### src/rtl/scale_addr_gen_if.sv
// Pixel/config bus between the video timing generator and scale_addr_gen.
// The timing side (master) drives counts and config; the address generator (slave) returns the mapped address.
interface scale_addr_gen_if #(
    parameter int H_BITS = 11,
    parameter int V_BITS = 10,
    parameter int ADDR_W = 17
);
    logic [1:0]        h_shift_in;
    logic [1:0]        v_shift_in;
    logic              cfg_valid_in;
    logic              px_valid_in;
    logic [H_BITS-1:0] hcount_in;
    logic [V_BITS-1:0] vcount_in;
    logic [H_BITS-1:0] scaled_hcount_out;
    logic [V_BITS-1:0] scaled_vcount_out;
    logic [ADDR_W-1:0] addr_out;
    logic              valid_addr_out;
    logic              px_valid_out;
    logic              cfg_pending_out;

    modport master (
        output h_shift_in, v_shift_in, cfg_valid_in, px_valid_in, hcount_in, vcount_in,
        input  scaled_hcount_out, scaled_vcount_out, addr_out, valid_addr_out,
               px_valid_out, cfg_pending_out
    );

    modport slave (
        input  h_shift_in, v_shift_in, cfg_valid_in, px_valid_in, hcount_in, vcount_in,
        output scaled_hcount_out, scaled_vcount_out, addr_out, valid_addr_out,
               px_valid_out, cfg_pending_out
    );
endinterface

### src/rtl/scale_addr_gen.sv
// scale_addr_gen: 3-stage pipeline mapping raw video counts onto a linear framebuffer read address.
// Build macro SCALE_CENTER_EN centres the scaled image in the display; undefined anchors it top-left.
module scale_addr_gen #(
    parameter int H_BITS   = 11,
    parameter int V_BITS   = 10,
    parameter int SRC_W    = 240,
    parameter int SRC_H    = 320,
    parameter int H_ACTIVE = 1024,
    parameter int V_ACTIVE = 768,
    parameter int ADDR_W   = 17
) (
    input  logic            clk_in,
    input  logic            rst_in,
    scale_addr_gen_if.slave bus
);
    localparam logic [H_BITS-1:0] SRC_W_H = H_BITS'(SRC_W);
    localparam logic [V_BITS-1:0] SRC_H_V = V_BITS'(SRC_H);
    localparam logic [ADDR_W-1:0] SRC_W_A = ADDR_W'(SRC_W);

`ifdef SCALE_CENTER_EN
    function automatic int center_off(input int active, input int src, input logic [1:0] sh);
        int span;
        span = src << sh;
        return (span >= active) ? 32'sd0 : ((active - span) >> 1);
    endfunction

    localparam logic [H_BITS-1:0] H_OFF_RST = H_BITS'(center_off(H_ACTIVE, SRC_W, 2'd0));
    localparam logic [V_BITS-1:0] V_OFF_RST = V_BITS'(center_off(V_ACTIVE, SRC_H, 2'd0));

    logic [H_BITS-1:0] h_off_q;
    logic [V_BITS-1:0] v_off_q;
`endif

    logic              frame_start_s, apply_s;
    logic [1:0]        h_act_q, h_act_d, v_act_q, v_act_d;
    logic [1:0]        h_pend_q, h_pend_d, v_pend_q, v_pend_d;
    logic              pending_q, pending_d;
    logic [H_BITS-1:0] h_off_s;
    logic [V_BITS-1:0] v_off_s;

    logic [H_BITS-1:0] s1_col_q, s1_col_d, s2_col_q, s2_col_d, s3_col_q, s3_col_d;
    logic [V_BITS-1:0] s1_row_q, s1_row_d, s2_row_q, s2_row_d, s3_row_q, s3_row_d;
    logic              s1_valid_q, s1_valid_d, s2_valid_q, s2_valid_d, s3_valid_q, s3_valid_d;
    logic              s1_below_q, s1_below_d, s2_inb_q, s2_inb_d, s3_vaddr_q, s3_vaddr_d;
    logic [ADDR_W-1:0] s2_base_q, s2_base_d, s3_addr_q, s3_addr_d;

    // Config double-buffering plus the three pipeline stages; the frame-start pixel sees the applied config.
    always_comb begin
        frame_start_s = bus.px_valid_in && (bus.hcount_in == {H_BITS{1'b0}})
                        && (bus.vcount_in == {V_BITS{1'b0}});
        apply_s       = frame_start_s && pending_q;
        h_act_d       = apply_s ? h_pend_q : h_act_q;
        v_act_d       = apply_s ? v_pend_q : v_act_q;
        h_pend_d      = bus.cfg_valid_in ? bus.h_shift_in : h_pend_q;
        v_pend_d      = bus.cfg_valid_in ? bus.v_shift_in : v_pend_q;
        pending_d     = bus.cfg_valid_in ? 1'b1 : (apply_s ? 1'b0 : pending_q);
`ifdef SCALE_CENTER_EN
        h_off_s    = apply_s ? H_BITS'(center_off(H_ACTIVE, SRC_W, h_pend_q)) : h_off_q;
        v_off_s    = apply_s ? V_BITS'(center_off(V_ACTIVE, SRC_H, v_pend_q)) : v_off_q;
        s1_below_d = (bus.hcount_in < h_off_s) || (bus.vcount_in < v_off_s);
`else
        h_off_s    = {H_BITS{1'b0}};
        v_off_s    = {V_BITS{1'b0}};
        s1_below_d = 1'b0;
`endif
        s1_col_d   = (bus.hcount_in - h_off_s) >> h_act_d;
        s1_row_d   = (bus.vcount_in - v_off_s) >> v_act_d;
        s1_valid_d = bus.px_valid_in;

        s2_col_d   = s1_col_q;
        s2_row_d   = s1_row_q;
        s2_valid_d = s1_valid_q;
        s2_inb_d   = s1_valid_q && !s1_below_q && (s1_col_q < SRC_W_H) && (s1_row_q < SRC_H_V);
        s2_base_d  = ADDR_W'(s1_row_q) * SRC_W_A;

        s3_col_d   = s2_col_q;
        s3_row_d   = s2_row_q;
        s3_valid_d = s2_valid_q;
        s3_vaddr_d = s2_inb_q;
        s3_addr_d  = s2_inb_q ? (s2_base_q + ADDR_W'(s2_col_q)) : {ADDR_W{1'b0}};
    end

    // State and pipeline registers; reset flushes the pipe and reverts to unscaled mapping.
    always_ff @(posedge clk_in) begin
        if (rst_in) begin
            h_act_q    <= 2'd0;
            v_act_q    <= 2'd0;
            h_pend_q   <= 2'd0;
            v_pend_q   <= 2'd0;
            pending_q  <= 1'b0;
            s1_col_q   <= {H_BITS{1'b0}};
            s1_row_q   <= {V_BITS{1'b0}};
            s1_valid_q <= 1'b0;
            s1_below_q <= 1'b0;
            s2_col_q   <= {H_BITS{1'b0}};
            s2_row_q   <= {V_BITS{1'b0}};
            s2_valid_q <= 1'b0;
            s2_inb_q   <= 1'b0;
            s2_base_q  <= {ADDR_W{1'b0}};
            s3_col_q   <= {H_BITS{1'b0}};
            s3_row_q   <= {V_BITS{1'b0}};
            s3_valid_q <= 1'b0;
            s3_vaddr_q <= 1'b0;
            s3_addr_q  <= {ADDR_W{1'b0}};
        end else begin
            h_act_q    <= h_act_d;
            v_act_q    <= v_act_d;
            h_pend_q   <= h_pend_d;
            v_pend_q   <= v_pend_d;
            pending_q  <= pending_d;
            s1_col_q   <= s1_col_d;
            s1_row_q   <= s1_row_d;
            s1_valid_q <= s1_valid_d;
            s1_below_q <= s1_below_d;
            s2_col_q   <= s2_col_d;
            s2_row_q   <= s2_row_d;
            s2_valid_q <= s2_valid_d;
            s2_inb_q   <= s2_inb_d;
            s2_base_q  <= s2_base_d;
            s3_col_q   <= s3_col_d;
            s3_row_q   <= s3_row_d;
            s3_valid_q <= s3_valid_d;
            s3_vaddr_q <= s3_vaddr_d;
            s3_addr_q  <= s3_addr_d;
        end
    end

`ifdef SCALE_CENTER_EN
    // Centring offsets follow the active shifts; reset values match the unscaled mapping.
    always_ff @(posedge clk_in) begin
        if (rst_in) begin
            h_off_q <= H_OFF_RST;
            v_off_q <= V_OFF_RST;
        end else begin
            h_off_q <= h_off_s;
            v_off_q <= v_off_s;
        end
    end
`endif

    assign bus.scaled_hcount_out = s3_col_q;
    assign bus.scaled_vcount_out = s3_row_q;
    assign bus.addr_out          = s3_addr_q;
    assign bus.valid_addr_out    = s3_vaddr_q;
    assign bus.px_valid_out      = s3_valid_q;
    assign bus.cfg_pending_out   = pending_q;
endmodule
### src/flat_wrapper.sv
// flat-port wrapper written by rule: the top's interface ports become plain ports
module scale_addr_gen_flat 
#(
    parameter int H_BITS   = 11,
    parameter int V_BITS   = 10,
    parameter int SRC_W    = 240,
    parameter int SRC_H    = 320,
    parameter int H_ACTIVE = 1024,
    parameter int V_ACTIVE = 768,
    parameter int ADDR_W   = 17
)
  (clk_in, rst_in, bus_h_shift_in, bus_v_shift_in, bus_cfg_valid_in, bus_px_valid_in, bus_hcount_in, bus_vcount_in, bus_scaled_hcount_out, bus_scaled_vcount_out, bus_addr_out, bus_valid_addr_out, bus_px_valid_out, bus_cfg_pending_out);
  scale_addr_gen_if #(.H_BITS(H_BITS), .V_BITS(V_BITS), .ADDR_W(ADDR_W)) bus_i ();
  input  logic clk_in;
  input  logic rst_in;
  input wire logic [$bits(bus_i.h_shift_in)-1:0] bus_h_shift_in;
  input wire logic [$bits(bus_i.v_shift_in)-1:0] bus_v_shift_in;
  input wire logic [$bits(bus_i.cfg_valid_in)-1:0] bus_cfg_valid_in;
  input wire logic [$bits(bus_i.px_valid_in)-1:0] bus_px_valid_in;
  input wire logic [$bits(bus_i.hcount_in)-1:0] bus_hcount_in;
  input wire logic [$bits(bus_i.vcount_in)-1:0] bus_vcount_in;
  output wire logic [$bits(bus_i.scaled_hcount_out)-1:0] bus_scaled_hcount_out;
  output wire logic [$bits(bus_i.scaled_vcount_out)-1:0] bus_scaled_vcount_out;
  output wire logic [$bits(bus_i.addr_out)-1:0] bus_addr_out;
  output wire logic [$bits(bus_i.valid_addr_out)-1:0] bus_valid_addr_out;
  output wire logic [$bits(bus_i.px_valid_out)-1:0] bus_px_valid_out;
  output wire logic [$bits(bus_i.cfg_pending_out)-1:0] bus_cfg_pending_out;
  assign bus_i.h_shift_in = bus_h_shift_in;
  assign bus_i.v_shift_in = bus_v_shift_in;
  assign bus_i.cfg_valid_in = bus_cfg_valid_in;
  assign bus_i.px_valid_in = bus_px_valid_in;
  assign bus_i.hcount_in = bus_hcount_in;
  assign bus_i.vcount_in = bus_vcount_in;
  assign bus_scaled_hcount_out = bus_i.scaled_hcount_out;
  assign bus_scaled_vcount_out = bus_i.scaled_vcount_out;
  assign bus_addr_out = bus_i.addr_out;
  assign bus_valid_addr_out = bus_i.valid_addr_out;
  assign bus_px_valid_out = bus_i.px_valid_out;
  assign bus_cfg_pending_out = bus_i.cfg_pending_out;
  scale_addr_gen #(.H_BITS(H_BITS), .V_BITS(V_BITS), .SRC_W(SRC_W), .SRC_H(SRC_H), .H_ACTIVE(H_ACTIVE), .V_ACTIVE(V_ACTIVE), .ADDR_W(ADDR_W)) u_core (.clk_in(clk_in), .rst_in(rst_in), .bus(bus_i));
endmodule
### config.mk
export PLATFORM = ihp-sg13g2
export DESIGN_NAME = scale_addr_gen_flat
export DESIGN_NICKNAME = d
export VERILOG_FILES = /design/src/rtl/scale_addr_gen_if.sv /design/src/rtl/scale_addr_gen.sv /design/src/flat_wrapper.sv
export SDC_FILE = /design/constraint.sdc
export NUM_CORES = 1
export LEC_CHECK = 0
export BUFFER_PORTS_ARGS = -buffer_cell sg13g2_buf_2
export CORE_AREA = 18 18 172 137
export DETAILED_ROUTE_END_ITERATION = 10
export DIE_AREA = 0 0 190 155
export PLACE_DENSITY = 0.81
export SLEW_MARGIN = 20
export SYNTH_ARGS = -nofsm -noshare
export SYNTH_HDL_FRONTEND = slang
export SYNTH_SLANG_ARGS = --single-unit
### constraint.sdc
create_clock -name clk_in -period 1.8 [get_ports clk_in]
set_input_delay 0 -clock clk_in [delete_from_list [all_inputs] [get_ports clk_in]]
set_output_delay 0 -clock clk_in [all_outputs]
set_load 0.01 [all_outputs]
==> results of run 1 <==
-- kinds of logic after synthesis --
group / Yosys count
AO/OA/AOI/OAI: 126
multiplexers: 27
flip-flops: 106
buffers and inverters: 82
other: 1
XOR/XNOR: 29
AND/OR/NAND/NOR: 245
-- synth_stat cells, types with 18 or more instances --
cell | n | area share
sg13g2_nor2_1 | 70 | 0.050
sg13g2_o21ai_1 | 36 | 0.032
sg13g2_nor2b_1 | 41 | 0.036
sg13g2_inv_1 | 39 | 0.021
sg13g2_dfrbpq_1 | 106 | 0.51
sg13g2_and2_1 | 20 | 0.018
sg13g2_mux2_1 | 27 | 0.048
sg13g2_a21oi_1 | 42 | 0.037
sg13g2_nand2_1 | 39 | 0.028
sg13g2_xnor2_1 | 24 | 0.034
sg13g2_a22oi_1 | 24 | 0.025
sg13g2_buf_1 | 18 | 0.013
-- metrics by stage --
| step | setup TNS [ns] | instance area (um2) | worst slack [ns] | std cells |
|---|---|---|---|---|
| floorplan | 0 | 11000 | 0.358 | 721 |
| global placement | 0 | 11500 | 0.226 | 800 |
| detailed placement | 0 | 11500 | 0.180 | 800 |
| CTS | 0 | 12500 | 0.111 | 837 |
| global route | -0.0147 | 12600 | -0.00967 | 843 |
| finish | 0 | 12600 | 0.127 | 843 |
-- layout by cell type (no fill, tap or decap), types with 2 or more instances in the layout --
cell,count
sg13g2_a221oi_1,12
sg13g2_or3_1,4
sg13g2_nor2b_1,41
sg13g2_nor4_1,8
sg13g2_and3_1,7
sg13g2_nand2_1,39
sg13g2_xnor2_1,24
sg13g2_a21oi_1,42
sg13g2_dfrbpq_1,106
sg13g2_nor3_2,3
sg13g2_nand4_1,2
sg13g2_dlygate4sd3_1,15
sg13g2_nor2_1,70
sg13g2_nand2_2,2
sg13g2_buf_2,75
sg13g2_buf_16,16
sg13g2_a22oi_1,24
sg13g2_inv_1,45
sg13g2_buf_1,51
sg13g2_nor3_1,13
sg13g2_and4_1,2
sg13g2_nand3_1,12
sg13g2_tiehi,106
sg13g2_or2_1,6
sg13g2_nand2b_1,11
sg13g2_a21o_1,11
sg13g2_nor2_2,3
sg13g2_o21ai_1,36
sg13g2_xor2_1,5
sg13g2_mux2_1,26
sg13g2_and2_1,20
-- power by group --
group | switching [mW] | internal (mW) | total [mW]
clock network | 0.658 | 1.34 | 2.00
logic | 0.275 | 0.202 | 0.478
registers | 0.0424 | 3.29 | 3.34
-- state kept, by name (all words and copies together) (netlist names), 2 cells and up --
register,flops
u_core.bus.addr_out,17
u_core.bus.scaled_hcount_out,11
u_core.bus.scaled_vcount_out,10
u_core.h_act_q,2
u_core.h_pend_q,2
u_core.s1_col_q,11
u_core.s1_row_q,10
u_core.s2_base_q,13
u_core.s2_col_q,11
u_core.s2_row_q,9
u_core.v_act_q,2
u_core.v_pend_q,2
-- area by class of cell --
type,count,area (um2)
multi-input combinational,427,4340
sequential,106,5190
tie,106,769
fill,840,5400
clock buffer,17,749
clock inverter,6,32.7
inverter,40,220
timing repair buffer,141,1300
-- timing repair --
action / in CTS / in global routing
setup buffers: 0 / 5
hold endpoints to repair: 16 / 1
endpoints found under the setup margin: 0 / 4
gates resized for setup: 0 / 3
hold buffers: 14 / 1
-- worst max-delay path, cell delays in order, from the launching register on --
cell	delay, ns
sg13g2_dfrbpq_1	0.21
sg13g2_inv_1	0.05
sg13g2_nor4_1	0.15
sg13g2_nand4_1	0.14
sg13g2_nor2_2	0.15
sg13g2_mux2_2	0.23
sg13g2_inv_1	0.05
sg13g2_nand2_1	0.09
sg13g2_nor3_2	0.09
sg13g2_dlygate4sd3_1	0.39
-- per-layer routing --
metal,share of wire,wire (um),up-vias,GRT usage
Metal1,-,-,2501,-
Metal2,0.54,9940,2110,0.233
Metal3,0.41,7620,166,0.126
Metal4,0.054,994,6,0.00370
Metal5,0.0014,26,-,0
-- worst max-delay path by stage --
stage	startpoint	to	slack, ns
after floorplan	u_core.s1_row_q[6]	u_core.s2_base_q[15]	0.36
after global placement	u_core.s1_row_q[7]	u_core.s2_base_q[15]	0.23
after detailed placement	u_core.s1_row_q[7]	u_core.s2_base_q[15]	0.18
after CTS	u_core.bus.cfg_pending_out	u_core.s1_col_q[10]	0.11
after global routing	u_core.s1_row_q[3]	u_core.s2_base_q[14]	-0.01
final	u_core.bus.cfg_pending_out	u_core.s1_col_q[10]	0.13
==> results.txt, run 1 <==
Across all layers, the routed design uses 4,783 vias. The mux cell area share after synthesis is 0.0477. The worst hold path begins at bus_hcount_in[9]. The synthesized area per cell came out at 16.7 um2. The top fanout value on the critical path is 5.

The number of design rule violations left after detail routing is 0. The proportion of synthesized chip area in sequential cells is 0.506. The number of antenna violations at the first check in global routing came out at 0. The maximum clock rate came out at 0.598 GHz.

The terminating pin of the worst hold path is u_core.s1_col_q[9]. The number of distinct standard cells referenced by the synthesized netlist is 36. The clock insertion delay at the later pin of the skew report came out at 0.30 ns. Summed over all nets, the half-perimeter wirelength after detailed placement is 14.3 mm. The launching point of the worst reg2reg path is u_core.bus.cfg_pending_out. At the end of the flow the core is filled with cells to 0.700.

Dividing the detail-routed wire length by the instance count gives 22.0 um. The placement row count is 31. The number of port buffers came out at 69. The tap cell count is 0. In the routed layout, each cell is associated on average with a via count of 5.67. The max-capacitance violation count is 0. The worst setup path is captured at a register.

The worst hold path was traced through 3 stages. After layout, the design draws a total of 5.81 mW. The slew of the pin with the lowest slew margin came out at 0.312 ns. The register clock-pin slew on the reported worst setup and hold paths came out at 0.03 ns. The number of global-route vias before repair came out at 4,723. The number of primary I/O pins is 70. The number of max-fanout violations in the final report came out at 1. Counting along the longest clock path gives a buffer depth of 2. Compared with the post-synthesis result, the final layout area differs by 22.8%.

The worst setup path is launched from a register. Final hold analysis gives a worst-case slack of 0.0162 ns. The vertical die dimension is 155 um. The first global-routing pass estimated 30.1 mm of wire. After synthesis the cells add up to 10,300 um2. The warning count from the yosys run is 1. The number of pins with negative max-slew slack in the final report was 0. The root buffer cell chosen for the clock tree is sg13g2_buf_8. The DRC violation total after the first TritonRoute iteration came out at 267. The starting utilization of the core area came out at 0.570. The endpoint arrival time on the critical path is 1.85 ns.

Of the total synthesized cell area, the portion taken by XOR and XNOR cells is 0.0410. The checks that failed: fanout limit. The total clock buffers created by CTS came out at 17. The max-slew headroom at the worst pin is 0.875. The final critical-path required period is 1.67 ns. Entering global routing, the biggest net connects 17 pins. The clock tree skew after final layout came out at 0.00630 ns. The H-tree generated during clock tree synthesis spans 4 levels. The worst setup path category is register to register. The tightest min-delay check is of the input port to register type. The dominant combinational cell family by area after synthesis is simple AND/OR/NAND/NOR gates.

The leakage power of the design came out at 416 nW. The core region is 18,000 um2. The number of cells produced by synthesis is 616. The worst-case IR drop observed on VDD is 11.9 mV. For the worst setup path, the data required time is 1.98 ns. The die is 190 um wide. The flow ran to the end, but the final reports show violations.

The endpoint identified for the worst register-to-register timing path is u_core.s1_col_q[10]. The post-detailed-route count of antenna-violating nets is 0. The post-synthesis compound-gate area fraction came out at 0.126. TritonCTS built the clock tree. Counting cells, the worst reg-to-reg path comes to 9. The final setup violation count is 0.

Of the available clock period, the critical path in the final layout requires 0.929. The minimum setup slack among reg-to-reg paths came out at 0.13 ns. The register bit count reported by yosys came out at 106. The wire length after detailed routing came out at 18.6 mm.

The simple logic cell fraction of the synthesized area is 0.207. The leading register cell type out of synthesis is sg13g2_dfrbpq_1. The placer congestion estimate is 0.599. The CTS sink count came out at 106. The number of antenna diodes came out at 0.

The total power per unit cell area came out at 461 nW/um2. The number of nets in the layout came out at 868. The die area is 29,500 um2. The all-layer global routing usage came out at 0.0873. The final-report hold violation count is 0. In the final layout, the share of cells above drive strength 1 is 0.123.

Before antenna repair, the detailed router went through 4 iterations. After global routing the overflow that remains totals 0.
No activity file was read; power rests on OpenSTA's default activity.
==> run 2: changes to the inputs <==
- CORE_AREA: 18 18 172 137 -> 18 18 151 154
- DIE_AREA: 0 0 190 155 -> 0 0 169 172
- PLACE_DENSITY: 0.81 -> 0.82
==> results.txt, run 2 (synthesis gave the netlist of run 1 again) <==
The final worst slack was 0.150 ns (+0.0226 ns). The internal power of the cells is 4.20 mW (-13%). The post-detailed-route count of antenna-violating nets came out at 0 (unchanged). The number of buffers between clock root and the deepest sink is 2 (unchanged).

The detail-routed net length per standard cell is 21.4 um (-2.7%). The share of cells above drive strength 1 came out at 0.121 (-0.00198). The endpoint arrival time on the critical path came out at 1.86 ns (about the same). The max-slew headroom at the worst pin is 0.903 (+0.0278). The path class of the tightest hold or removal check is input port to register. The worst hold-check slack is 0.0281 ns (+0.0119 ns).

The total Metal3 wirelength after detailed routing came out at 7.14 mm (-6.3%). The ratio of routed vias to standard cells is 5.67 (about the same). The first-pass iteration count of the detailed router is 5 (+1). The tap cell count is 0 (unchanged). The final critical-path required period came out at 1.65 ns (-0.0226 ns). The total clock buffers created by CTS came to 17 (unchanged). The delay of the slowest cell on the worst path is 0.38 ns (about the same). The die area is 29,100 um2 (-1.3%). The wire length after detailed routing is 18.6 mm (-0.13%). The largest net degree at the start of global routing is 17 (unchanged). The share of total power in combinational logic came to 0.099 (+0.017). The number of antenna diodes is 0 (unchanged). The peak-usage layer in the global routing report is Metal2. The wire length of the first global-routing pass is 29.4 mm (-2.2%). The number of flip-flops under the largest register name is 17 (unchanged). The remaining global-route overflow is 0 (unchanged).

The maximum clock rate came out at 0.606 GHz (+1.4%). The sum of internal, switching and leakage power is 5.07 mW (-13%). The final standard cell count with taps included and fillers excluded came out at 865 (+2.6%). The setup slack at placement was 0.124 ns (-0.0557 ns). The top fanout value on the critical path came out at 4 (-1).

The via total after detailed routing came out at 4,907 (+2.6%). The Metal2 layer usage reported by global route is 0.240 (+0.00756). In the layout the commonest cells are 106 x sg13g2_dfrbpq_1, 106 x sg13g2_tiehi, 76 x sg13g2_buf_2. The number of max-fanout violations in the final report was 1 (unchanged). The number of antenna violations at the first check in global routing came out at 0 (unchanged). The clock group share of total power is 0.243 (-0.101). The global routing Metal3 resource utilization is 0.118 (-0.00876).

The placement row count is 35 (+13%). The H-tree depth was 4 (unchanged). The clock root buffer is sg13g2_buf_4. The number of global-route vias before repair is 4,716 (-0.15%).

The register clock-pin slew on the reported worst setup and hold paths is 0.04 ns (about the same). The aggregate negative setup slack came to 0 ns (unchanged). The number of port buffers is 69 (unchanged). The count of fill cells added during filler insertion is 760 (-9.5%).

The clock insertion delay at the later pin of the skew report came to 0.34 ns (+0.04 ns). The placer congestion estimate came to 0.568 (-5.2%). The starting utilization of the core area is 0.585 (+0.0153).

The all-layer global routing usage is 0.0881 (+0.000739). The vertical die dimension is 172 um (+11%). The detailed placement HPWL came to 13.8 mm (-3.7%).

The data required time of the worst path came out at 2.01 ns (+0.03 ns). The leakage power of the design came out at 392 nW (-5.7%). The CTS sink count came to 106 (unchanged). Setup repair after global routing left no endpoint under its margin. The run finished, with violations left. The floorplan die width is 169 um (-11%). The max-capacitance violation count came out at 0 (unchanged). The final reports fail on fanout limit. The proportion of power drawn by flip-flops and latches came out at 0.657 (+0.083). The type of element launching the critical path is a register. The total placed cells including tap cells is 803 (+0.38%). The global routing Metal4 resource utilization is 0.0122 (+0.00851). The number of pins with negative max-slew slack in the final report is 0 (unchanged).

The part of the cycle the worst path needs came out at 0.917 (-0.0125). The largest individual stage delay along the critical path comes from the cell sg13g2_dlygate4sd3_1. The maximum resistive drop on vdd is 3.17 mV (-73%). The total power per unit cell area came out at 402 nW/um2 (-13%). The DRC violation total after the first TritonRoute iteration is 246 (-7.9%). The number of primary I/O pins came out at 70 (unchanged). TritonCTS built the clock tree.

The final setup violation count came to 0 (unchanged). The worst setup path category is register to register. The most repeated library cell on the critical path is sg13g2_mux2_1. The core area is 17,500 um2 (-2.6%). The number of nets in the layout is 890 (+2.5%). The slew of the pin with the lowest slew margin is 0.242 ns (-0.0697 ns).

Walking the worst path, the cells encountered are inv_1, nor4_1, nand4_1, nor2_2, mux2_1, mux2_1, dlygate4sd3_1, nand2_1, o21ai_1. The clock tree skew after final layout was 0.00636 ns (+0.0000567 ns). The final-report hold violation count is 0 (unchanged). The routed wire length on Metal4 came to 1.63 mm (+64%). The switching part of the total is 0.171 (+0.00350). The number of design rule violations left after detail routing came out at 0 (unchanged).

The wire length on Metal2 is 9.78 mm (-1.6%). Compared with the post-synthesis result, the final layout area differs by 23.0%. STA classifies the critical path endpoint as a register. The power spent charging and discharging nets came to 0.868 mW (-11%).
[run 2: power by group through the flow]
stage / combinational [mW] / clock, mW / sequential (mW)
final: 0.503 / 1.23 / 3.33
after global routing: 0.555 / 1.37 / 3.33
after CTS: 0.487 / 1.28 / 3.33
after detailed placement: 0.438 / 0 / 3.36
after global placement: 0.426 / 0 / 3.36
after floorplan: 0.341 / 0 / 3.35
[run 2: routing by layer]
layer,part of all wire,up-vias
Metal1,-,2540
Metal5,0.00054,-
Metal2,0.53,2120
Metal4,0.088,4
Metal3,0.38,243
[run 2: repair_timing]
action,CTS,global route
endpoints found under the hold margin,34,0
setup endpoints to repair,0,3
hold buffers,36,0
setup buffers,0,3
resized for setup,0,1
[run 2: area by class of cell]
type                       count  area (um2)  area share
clock inverter                 6        32.7     0.00259
sequential                   106        5190       0.412
clock buffer                  17         392      0.0311
tie                          106         769      0.0610
inverter                      40         220      0.0174
timing repair buffer         163        1660       0.132
multi-input combinational    427        4350       0.344
[run 2: final timing paths]
check / endpoint / cells past startpoint / startpoint / slack, ns
max: u_core.s1_col_q[8] / 9 / u_core.bus.cfg_pending_out / 0.15
min: u_core.s1_row_q[0] / 4 / bus_vcount_in[0] / 0.03
max reg2reg: u_core.s1_col_q[8] / 9 / u_core.bus.cfg_pending_out / 0.15
min reg2reg: u_core.bus.scaled_vcount_out[2] / 1 / u_core.s2_row_q[2] / 0.26
[run 2: per-stage QoR]
| stage | utilization | instance area [um2] |
|---|---|---|
| 2_1_floorplan | - | 11000 |
| 6_report | 0.720 | 12600 |
| 4_1_cts | 0.718 | 12600 |
| 3_5_place_dp | 0.660 | 11600 |
| 5_1_grt | 0.720 | 12600 |
| 3_3_place_gp | 0.660 | 11600 |
[run 2: worst max-delay path, delay by kind of cell (launching register included)]
kind / cells / cell delay, ns
simple gates: 4 / 0.46
buf+inv: 2 / 0.42
mux: 2 / 0.40
flops: 1 / 0.21
compound gates: 1 / 0.04
==> run 3: changes to the inputs <==
- REMOVE_ABC_BUFFERS: not set -> 1
==> results.txt, run 3 (synthesis gave the netlist of run 1 again) <==
The clock root buffer is sg13g2_buf_4. The layout overhead on the synthesized area came out at 22.1%. The leakage power of the design came to 388 nW (-1.1%).

The max-slew headroom at the worst pin is 0.903 (about the same). The sum of internal, switching and leakage power came to 5.05 mW (-0.33%). The endpoint arrival time on the critical path came out at 1.85 ns (about the same). The final setup violation count came out at 0 (unchanged).

TritonCTS built the clock tree. The max-capacitance violation count came out at 0 (unchanged). The post-detailed-route count of antenna-violating nets came out at 0 (unchanged).

Leaving out fill and tap cells, the most frequent cell in the layout is sg13g2_tiehi. The number of max-fanout violations in the final report came to 1 (unchanged). The slew of the pin with the lowest slew margin is 0.244 ns (+0.00121 ns). The placement row count is 35 (unchanged). The starting utilization of the core area was 0.585 (unchanged). The ratio of routed vias to standard cells is 5.78 (+1.9%). The maximum clock rate came out at 0.604 GHz (-0.32%). The die area was 29,100 um2 (unchanged).

The largest net degree at the start of global routing is 17 (unchanged). The clock tree skew after final layout came to 0.00392 ns (-0.00244 ns). The wire length after detailed routing is 18.9 mm (+1.8%). The part of the cycle the worst path needs came out at 0.920 (+0.00298).

The checks that failed: fanout limit. Leaving out fill and tap cells, the most frequent cells in the layout are 106 x sg13g2_tiehi, 105 x sg13g2_dfrbpq_1, 72 x sg13g2_buf_2. The number of primary I/O pins is 70 (unchanged). The placer congestion estimate came out at 0.559 (-1.7%). The core area is 17,500 um2 (unchanged). The top fanout value on the critical path came out at 8 (+4). The final-report hold violation count was 0 (unchanged).

The number of buffers between clock root and the deepest sink came out at 2 (unchanged). The H-tree depth is 4 (unchanged). The type of element launching the critical path is a register.

The area after detailed placement came out at 11,500 um2 (-0.58%). The first-pass iteration count of the detailed router came out at 4 (-1). The all-layer global routing usage came out at 0.0893 (+0.00121). The number of design rule violations left after detail routing came out at 0 (unchanged). The final critical-path required period is 1.66 ns (+0.00537 ns). The worst reg2reg path depth came out at 10 (+1). The detail-routed net length per standard cell is 22.1 um (+2.9%). The tap cell count came out at 0 (unchanged). The share of cells above drive strength 1 is 0.124 (+0.00244).

The number of nets in the layout came out at 881 (-1.0%). The total placed cells including tap cells was 797 (-0.75%). The share of the core filled with cells in the final layout is 0.714 (-0.00528). The register clock-pin slew on the reported worst setup and hold paths came to 0.04 ns (about the same). The final design area excluding fillers is 12,500 um2 (-0.73%). The detailed placement HPWL came out at 13.8 mm (+0.43%). The wire length of the first global-routing pass is 29.9 mm (+1.6%). The worst hold path belongs to the class input port to register. The maximum resistive drop on vdd was 5.46 mV (+72%). The clock insertion delay at the later pin of the skew report is 0.33 ns (about the same). The aggregate negative setup slack came out at 0 ns (unchanged). The number of antenna violations at the first check in global routing is 0 (unchanged). The vertical die dimension came out at 172 um (unchanged). The critical path is of the register to register type. The CTS sink count is 106 (unchanged). The worst setup path is captured at a register. The number of port buffers came out at 69 (unchanged). The number of antenna diodes was 0 (unchanged). The data required time of the worst path came out at 1.99 ns (-0.02 ns). The floorplan die width came to 169 um (unchanged). The total power per unit cell area came to 403 nW/um2 (+0.40%). The number of pins with negative max-slew slack in the final report came out at 0 (unchanged). The number of global-route vias before repair came out at 4,742 (+0.55%). The final standard cell count with taps included and fillers excluded is 856 (-1.0%). The remaining global-route overflow is 0 (unchanged). The run finished, with violations left.

The via total after detailed routing was 4,947 (+0.82%). The instance count along the most critical hold path is 7 (+3). The DRC violation total after the first TritonRoute iteration is 435 (+77%). The total clock buffers created by CTS was 17 (unchanged). The number of flip-flops under the largest register name came out at 17 (unchanged).
run 3: cell count changes in the layout (fill, tap and decap cells not counted), sizes merged:
cell / delta
buf: -5
dlygate4sd3: -5
dlygate4sd2: +1
run 3: layout make-up:
| type | instances | area, um2 |
|---|---|---|
| multi-input combinational | 427 | 4380 |
| tie | 106 | 769 |
| clock inverter | 6 | 32.7 |
| fill | 803 | 5000 |
| sequential | 106 | 5190 |
| timing repair buffer | 154 | 1540 |
| clock buffer | 17 | 392 |
| inverter | 40 | 220 |
run 3: metal layers:
metal | GRT usage | wire (um) | up-vias
Metal5 | 0 | 7 | -
Metal4 | 0.00820 | 1630 | 2
Metal3 | 0.116 | 7030 | 263
Metal2 | 0.253 | 10200 | 2158
Metal1 | - | - | 2524
run 3: per-stage QoR:
step                      hold slack [ns]  worst slack (ns)
after CTS                          0.0989            0.0607
after global routing                0.138           -0.0252
after detailed placement            0.171             0.158
final                               0.122             0.144
after floorplan                    0.0527            0.0469
after global placement              0.163             0.217
run 3: worst max-delay path, cell delays in order, from the launching register on:
cell and delay, ns:
sg13g2_dfrbpq_2 0.20, sg13g2_inv_1 0.04, sg13g2_nor4_2 0.11, sg13g2_nand4_1 0.19, sg13g2_nor2_2 0.15, sg13g2_buf_1 0.13
sg13g2_mux2_2 0.26, sg13g2_buf_1 0.13, sg13g2_inv_1 0.06, sg13g2_nand2_1 0.10, sg13g2_o21ai_1 0.13
run 3: worst paths after layout:
check | start | endpoint | slack [ns]
setup / recovery | u_core.bus.cfg_pending_out | u_core.s1_row_q[7] | 0.14
hold / removal | bus_hcount_in[0] | u_core.bus.cfg_pending_out | 0.12
hold reg to reg | u_core.s2_row_q[3] | u_core.bus.scaled_vcount_out[3] | 0.26
setup reg to reg | u_core.bus.cfg_pending_out | u_core.s1_row_q[7] | 0.14
run 3: timing repair:
action	4_1_cts	5_1_grt
hold buffers	32	0
setup endpoints to repair	0	16
gates resized for setup	0	9
hold endpoints to repair	29	0
setup buffers	0	4
run 3: power breakdown:
group | switching [mW] | internal (mW)
logic | 0.274 | 0.218
registers | 0.0427 | 3.29
clock network | 0.543 | 0.680
total | 0.860 | 4.19
